==> src/rtl/regfile_wb_sink_pkg.sv <==
// Package: regfile_wb_sink_pkg
//   Shared constants for the write-back register file and its busy-bit
//   scoreboard: default register width, default index width and the index of
//   the hard-wired zero register.
//   Build option: define REGFILE_BYPASS_EN to enable same-cycle write-through
//   from WB to the decode read ports. The default build leaves it disabled.
package regfile_wb_sink_pkg;

    localparam int RF_DATA_W = 32;
    localparam int RF_ADDR_W = 5;

    // r0 is hard-wired to zero: never written, never marked busy.
    localparam int REG_ZERO  = 0;

endpackage

==> src/rtl/regfile_wb_sink_busy_scoreboard.sv <==
// Module: regfile_wb_sink_busy_scoreboard
//   One busy bit per architectural register, marking destinations whose
//   producer has left decode but not yet written back.
//   Ports:
//     clk, rst          clock, asynchronous active-high reset
//     set_en, set_idx   mark set_idx busy (issue of a writing instruction)
//     clr_en, clr_idx   clear clr_idx (write-back of that register)
//     rs_idx, rt_idx    lookup indices for the two decode read ports
//     rs_busy, rt_busy  busy state of the looked-up registers
module regfile_wb_sink_busy_scoreboard
    import regfile_wb_sink_pkg::*;
#(
    parameter int ADDR_W = RF_ADDR_W
) (
    input  logic              clk,
    input  logic              rst,
    input  logic              set_en,
    input  logic [ADDR_W-1:0] set_idx,
    input  logic              clr_en,
    input  logic [ADDR_W-1:0] clr_idx,
    input  logic [ADDR_W-1:0] rs_idx,
    input  logic [ADDR_W-1:0] rt_idx,
    output logic              rs_busy,
    output logic              rt_busy
);

    localparam int NREG = 1 << ADDR_W;

    logic [NREG-1:0] busy;
    logic            set_ok;

    // r0 can never become busy, whatever the caller passes in.
    assign set_ok = set_en && (set_idx != ADDR_W'(REG_ZERO));

    // Set has priority over clear on the same register: the issuing
    // instruction is a newer producer than the one writing back.
    always_ff @(posedge clk or posedge rst) begin
        if (rst) begin
            busy <= '0;
        end else begin
            for (int r = 0; r < NREG; r++) begin
                if (set_ok && (set_idx == ADDR_W'(r))) begin
                    busy[r] <= 1'b1;
                end else if (clr_en && (clr_idx == ADDR_W'(r))) begin
                    busy[r] <= 1'b0;
                end
            end
        end
    end

    assign rs_busy = busy[rs_idx];
    assign rt_busy = busy[rt_idx];

endmodule

==> src/rtl/regfile_wb_sink.sv <==
// Module: regfile_wb_sink
//   Register file closing the pipeline loop: written by WB, read by ID through
//   two combinational ports, with a busy-bit scoreboard that stalls decode
//   while a consumed source still has a producer in flight.
//   Build option: REGFILE_BYPASS_EN (undefined by default) forwards the WB
//   value to the read ports in the write cycle and drops the stall one cycle
//   earlier.
//   Ports:
//     clk, rst                     clock, asynchronous active-high reset
//     wb_we, wb_rd, wb_data        write-back port
//     rs_addr, rt_addr             read indices
//     rs_used, rt_used             ID instruction consumes rs / rt
//     issue_valid, issue_we,
//     issue_rd                     instruction leaving decode and its destination
//     rs_data, rt_data             read data (combinational)
//     stall                        ID must hold this cycle
module regfile_wb_sink
    import regfile_wb_sink_pkg::*;
#(
    parameter int DATA_W = RF_DATA_W,
    parameter int ADDR_W = RF_ADDR_W
) (
    input  logic              clk,
    input  logic              rst,
    input  logic              wb_we,
    input  logic [ADDR_W-1:0] wb_rd,
    input  logic [DATA_W-1:0] wb_data,
    input  logic [ADDR_W-1:0] rs_addr,
    input  logic [ADDR_W-1:0] rt_addr,
    input  logic              rs_used,
    input  logic              rt_used,
    input  logic              issue_valid,
    input  logic              issue_we,
    input  logic [ADDR_W-1:0] issue_rd,
    output logic [DATA_W-1:0] rs_data,
    output logic [DATA_W-1:0] rt_data,
    output logic              stall
);

    localparam int NREG = 1 << ADDR_W;
    localparam logic [ADDR_W-1:0] ZERO_IDX = ADDR_W'(REG_ZERO);

    logic [DATA_W-1:0] regs [NREG];

    logic wb_write;
    logic issue_set;
    logic rs_busy;
    logic rt_busy;
    logic rs_pend;
    logic rt_pend;

    // A WB to r0 is a no-op for both the array and the read bypass.
    assign wb_write = wb_we && (wb_rd != ZERO_IDX);

    always_ff @(posedge clk or posedge rst) begin
        if (rst) begin
            for (int i = 0; i < NREG; i++) begin
                regs[i] <= '0;
            end
        end else if (wb_write) begin
            regs[wb_rd] <= wb_data;
        end
    end

    // Issue only takes effect when decode is not stalled; stall is built from
    // registered busy bits, so this gating forms no combinational loop.
    assign issue_set = issue_valid && issue_we && !stall;

    regfile_wb_sink_busy_scoreboard #(
        .ADDR_W (ADDR_W)
    ) u_scoreboard (
        .clk     (clk),
        .rst     (rst),
        .set_en  (issue_set),
        .set_idx (issue_rd),
        .clr_en  (wb_we),
        .clr_idx (wb_rd),
        .rs_idx  (rs_addr),
        .rt_idx  (rt_addr),
        .rs_busy (rs_busy),
        .rt_busy (rt_busy)
    );

`ifdef REGFILE_BYPASS_EN
    // The WB value is forwarded this cycle, so a source being written back
    // now is already satisfied and must not hold decode.
    assign rs_pend = rs_used && rs_busy && !(wb_we && (wb_rd == rs_addr));
    assign rt_pend = rt_used && rt_busy && !(wb_we && (wb_rd == rt_addr));

    always_comb begin
        rs_data = regs[rs_addr];
        rt_data = regs[rt_addr];
        if (wb_write && (wb_rd == rs_addr)) rs_data = wb_data;
        if (wb_write && (wb_rd == rt_addr)) rt_data = wb_data;
        if (rs_addr == ZERO_IDX) rs_data = '0;
        if (rt_addr == ZERO_IDX) rt_data = '0;
    end
`else
    // Without forwarding the new value is only visible after the edge, so
    // the busy bit alone (cleared at that edge) decides the stall.
    assign rs_pend = rs_used && rs_busy;
    assign rt_pend = rt_used && rt_busy;

    always_comb begin
        rs_data = regs[rs_addr];
        rt_data = regs[rt_addr];
        if (rs_addr == ZERO_IDX) rs_data = '0;
        if (rt_addr == ZERO_IDX) rt_data = '0;
    end
`endif

    assign stall = rs_pend || rt_pend;

endmodule

==> config.mk <==
export PLATFORM = ihp-sg13g2
export DESIGN_NAME = regfile_wb_sink
export DESIGN_NICKNAME = d
export VERILOG_FILES = /design/src/rtl/regfile_wb_sink_pkg.sv /design/src/rtl/regfile_wb_sink_busy_scoreboard.sv /design/src/rtl/regfile_wb_sink.sv
export SDC_FILE = /design/constraint.sdc
export NUM_CORES = 2
export LEC_CHECK = 0
export ABC_AREA = 1
export BUFFER_PORTS_ARGS = -buffer_cell sg13g2_buf_2
export CAP_MARGIN = 20
export CORE_ASPECT_RATIO = 0.8
export CORE_MARGIN = 25
export CORE_UTILIZATION = 67
export CTS_CLUSTER_DIAMETER = 40
export DETAILED_ROUTE_END_ITERATION = 7
export PLACE_DENSITY = 0.92
export SLEW_MARGIN = 10
export SYNTH_ARGS = -nofsm -noshare
export SYNTH_HDL_FRONTEND = slang
export SYNTH_HIERARCHICAL = 1
export SYNTH_SLANG_ARGS = --single-unit
==> constraint.sdc <==
create_clock -name clk -period 38.6 [get_ports clk]
set_clock_uncertainty 0.1 [all_clocks]
set_input_delay 7.72 -clock clk [delete_from_list [all_inputs] [get_ports clk]]
set_output_delay 7.72 -clock clk [all_outputs]
set_load 0.1 [all_outputs]
==> key figures <==
Global routing
  • Global-route usage over all layers: 18.5%
  • Number of global-route vias before repair: 61800
  • Pin count of the biggest net entering global routing: 17
  • Number of antenna violations at the first check in global routing: 0
  • Wire length of the first global-routing pass: 468 mm
  • Global route total overflow: 0

Yosys
  • Distinct cells, synth: 25
  • Synthesized cell area: 113000 sq um
  • Total of flip-flops plus latches after synthesis: 1023
  • Synthesized area divided by synthesized cell count: 13.9 sq um
  • Share of the yosys chip area belonging to registers: 44.4%
  • Number of nets produced by synthesis: 8161
  • Number of warnings reported in the yosys synthesis log: 4
  • Gate count of the mapped netlist: 8102

Drt
  • DR WL Metal3: 136 mm
  • Metal2 wire length: 123 mm
  • Routed via count: 67700
  • Detailed-routing iteration count for the pre-antenna-repair pass: 7
  • Routed wire length: 315 mm
  • Length of routed Metal4 wiring: 50.4 mm
  • Antenna Violating Nets Remaining: 0
  • Detailed-route vias per instance: 7.56
  • DRC: 0
  • Drt first-iter violations: 8805
  • Routed length per instance: 35.2 um

Critical path
  • Delay of the slowest cell on the worst path: 260 ps
  • Crit-path most repeated cell: sg13g2_buf_1
  • Flop2flop setup slack: 36580 ps
  • Series of cell instances along the critical path: buf_2, buf_1, buf_1, buf_1, buf_1, buf_1, buf_1, buf_1, buf_1, buf_1, buf_1, buf_1, buf_1, a21oi_1, o21ai_1, nand3_1, nor2b_1, nor2_1, nor2_1, buf_2
  • Source of the worst register-to-register timing path: u_scoreboard/busy[22]
  • Endpoint type of the worst setup path: primary output
  • Worst EP arrival: 11150 ps
  • Worst reg-to-reg path cell count: 14
  • Category of the most critical setup path: primary input to primary output
  • Cell with the largest stage delay on the worst path: sg13g2_buf_1
  • Type of origin of the critical path: primary input
  • Worst Path Required: 30780 ps
  • Peak fanout along the critical path: 8
  • Origin of the worst setup path: rt_addr[2]
  • Worst r2r dst: u_scoreboard/busy[5]

STA
  • Setup repair after global routing missed its margin: no
  • Crit path time final: 18970 ps
  • Setup violations, final: 0
  • Worst hold-check slack: 188 ps
  • Maximum clock frequency: 52.7 MHz
  • Max-fanout violation count: 1
  • Max-slew headroom at the worst pin: 63.8%
  • Actual slew at the worst max-slew pin: 908 ps
  • Count of pins over their slew limit: 0
  • Aggregate negative setup slack: 0 ps
  • Fraction of the cycle the final worst path needs: 49.1%
  • Final Hold Fails: 0

Clock tree
  • Number of hold buffers added after cts: 0
  • Number of levels in the clock H-tree: 5
  • Clock sink total: 1023
  • CTS tree: built
  • Post-CTS setup buffer count: 0
  • Clock transition at the register clock pins on the worst setup and hold paths after CTS: 20 ps
  • Maximum clock insertion buffer count: 4
  • # resized after CTS: 0
  • Worst-skew pair later-pin latency: 430 ps
  • Root Buffer: sg13g2_buf_16
  • Number of buffers added by the clock tree synthesis step: 202

Placement
  • DPL Wire Length: 222 mm
  • RePlAce Congestion: 0.565
  • Port Buffer Count: 123

Outcome
  • Violations in the final reports: max-fanout violations
  • Result of the run: finished, violations left

Hold path
  • Hold/Removal Path Class: flop to flop
  • Hold Startpoint: regs[606]
  • Worst-case hold path end point: regs[606]
  • Count of cells along the worst hold path: 2

Floorplan
  • FP Rows: 96
  • Floorplan die height: 417 um
  • Die outline area: 212000 sq um
  • I/O Pins: 124
  • Number of well taps: 0
  • Die extent in x: 509 um
  • Initial Util: 67.9%
  • Core Region: 166000 sq um

Power
  • Post-layout total power: 3.48 mW
  • Worst VDD drop: 1220 uV
  • Cell area power density: 28.5 nW/um^2
  • Standby leakage power: 3800 nW

Cells and area
  • Layout-stage area growth over the synthesis result: 7.85%
  • Total of fill cells in the finished design: 6547
  • Fin nets: 8928
  • Ratio of cells with drive above 1 in the final layout: 5.30%
  • Ant. Diodes: 0

Job
  • Number of maximum-capacitance violations: 0
==> metal layers <==
metal,track usage (%),part of all wire (%),vias up
Metal1,-,-,29000
Metal4,4.02,16,504
Metal5,0.582,1.7,-
Metal3,28.9,43,7242
Metal2,42.2,39,30900
==> worst max-delay path by stage <==
stage | to | slack, ps
3_3_place_gp | rt_data[9] | 20030
4_1_cts | rt_data[9] | 19830
3_5_place_dp | rt_data[8] | 19890
6_report | rt_data[9] | 19630
5_1_grt | rt_data[9] | 19490
2_1_floorplan | regs[0] | 13960
==> cells in the final DEF, fill, tap and decap left out, types with 18 or more instances in the layout <==
cell type	instances
sg13g2_nand2_1	2255
sg13g2_o21ai_1	1583
sg13g2_buf_1	1173
sg13g2_dfrbpq_1	1023
sg13g2_inv_1	689
sg13g2_nand3_1	614
sg13g2_a21oi_1	560
sg13g2_buf_16	218
sg13g2_a22oi_1	205
sg13g2_nor2_1	170
sg13g2_buf_2	123
sg13g2_nor2b_1	118
sg13g2_nor2_2	49
sg13g2_nand2b_1	46
sg13g2_nor3_1	38
sg13g2_inv_2	25
sg13g2_nand2_2	18
==> flip-flops by register name (all words and copies together) (netlist names) <==
signal             flops
u_scoreboard/busy     31
regs                 992
==> report_power, final <==
part | internal (mW) | switching [mW]
logic | 0.135 | 0.299
registers | 1.69 | 0.0980
clock network | 0.854 | 0.391
total | 2.68 | 0.788
==> cell families after synthesis <==
logic type      count (synthesis)  share of synthesized area [%]
flops                        1023                           44.4
simple gates                 3323                           23.0
compound gates               2348                           19.2
buf+inv                      1408                           13.4
==> metrics by stage <==
stage	instances	worst slack, ps	cell area [sq um]	util [%]
after detailed placement	8665	19890	111000	66.8
after global placement	8665	20030	111000	66.8
after CTS	8955	19830	122000	73.2
after global routing	8955	19490	122000	73.2
after floorplan	8102	13960	113000	-
final	8955	19630	122000	73.2
==> cells in the mapped netlist <==
library cell	number	share of area, %
sg13g2_a21oi_1	560	4.5
sg13g2_a22oi_1	205	2.0
sg13g2_and2_1	3	0.024
sg13g2_buf_1	100	0.64
sg13g2_buf_16	15	0.60
sg13g2_buf_2	137	1.1
sg13g2_buf_4	288	3.7
sg13g2_buf_8	193	4.0
sg13g2_dfrbpq_1	1023	44
sg13g2_inv_1	659	3.2
sg13g2_inv_2	6	0.039
sg13g2_inv_4	6	0.058
sg13g2_inv_8	4	0.064
sg13g2_nand2_1	2255	14
sg13g2_nand2_2	18	0.17
sg13g2_nand2b_1	46	0.37
sg13g2_nand3_1	614	4.9
sg13g2_nand3b_1	3	0.034
sg13g2_nor2_1	170	1.1
sg13g2_nor2_2	49	0.47
sg13g2_nor2b_1	118	0.95
sg13g2_nor2b_2	1	0.011
sg13g2_nor3_1	38	0.31
sg13g2_nor3_2	8	0.12
sg13g2_o21ai_1	1583	13
==> cell type report <==
class	count	area, sq um	share of cell area, %
Timing Repair Buffer	1296	9630	7.91
Inverter	675	3770	3.10
Multi-Input combinational cell	5671	47600	39.1
Clock inverter	58	399	0.328
Clock buffer	232	10200	8.39
Sequential cell	1023	50100	41.2
==> critical path: cells and delay by family <==
| kind | cells | cell delay, ps |
|---|---|---|
| AO/OA/AOI/OAI | 2 | 180 |
| buffers and inverters | 14 | 2890 |
| AND/OR/NAND/NOR | 4 | 350 |
No activity file was read; power rests on OpenSTA's default activity.
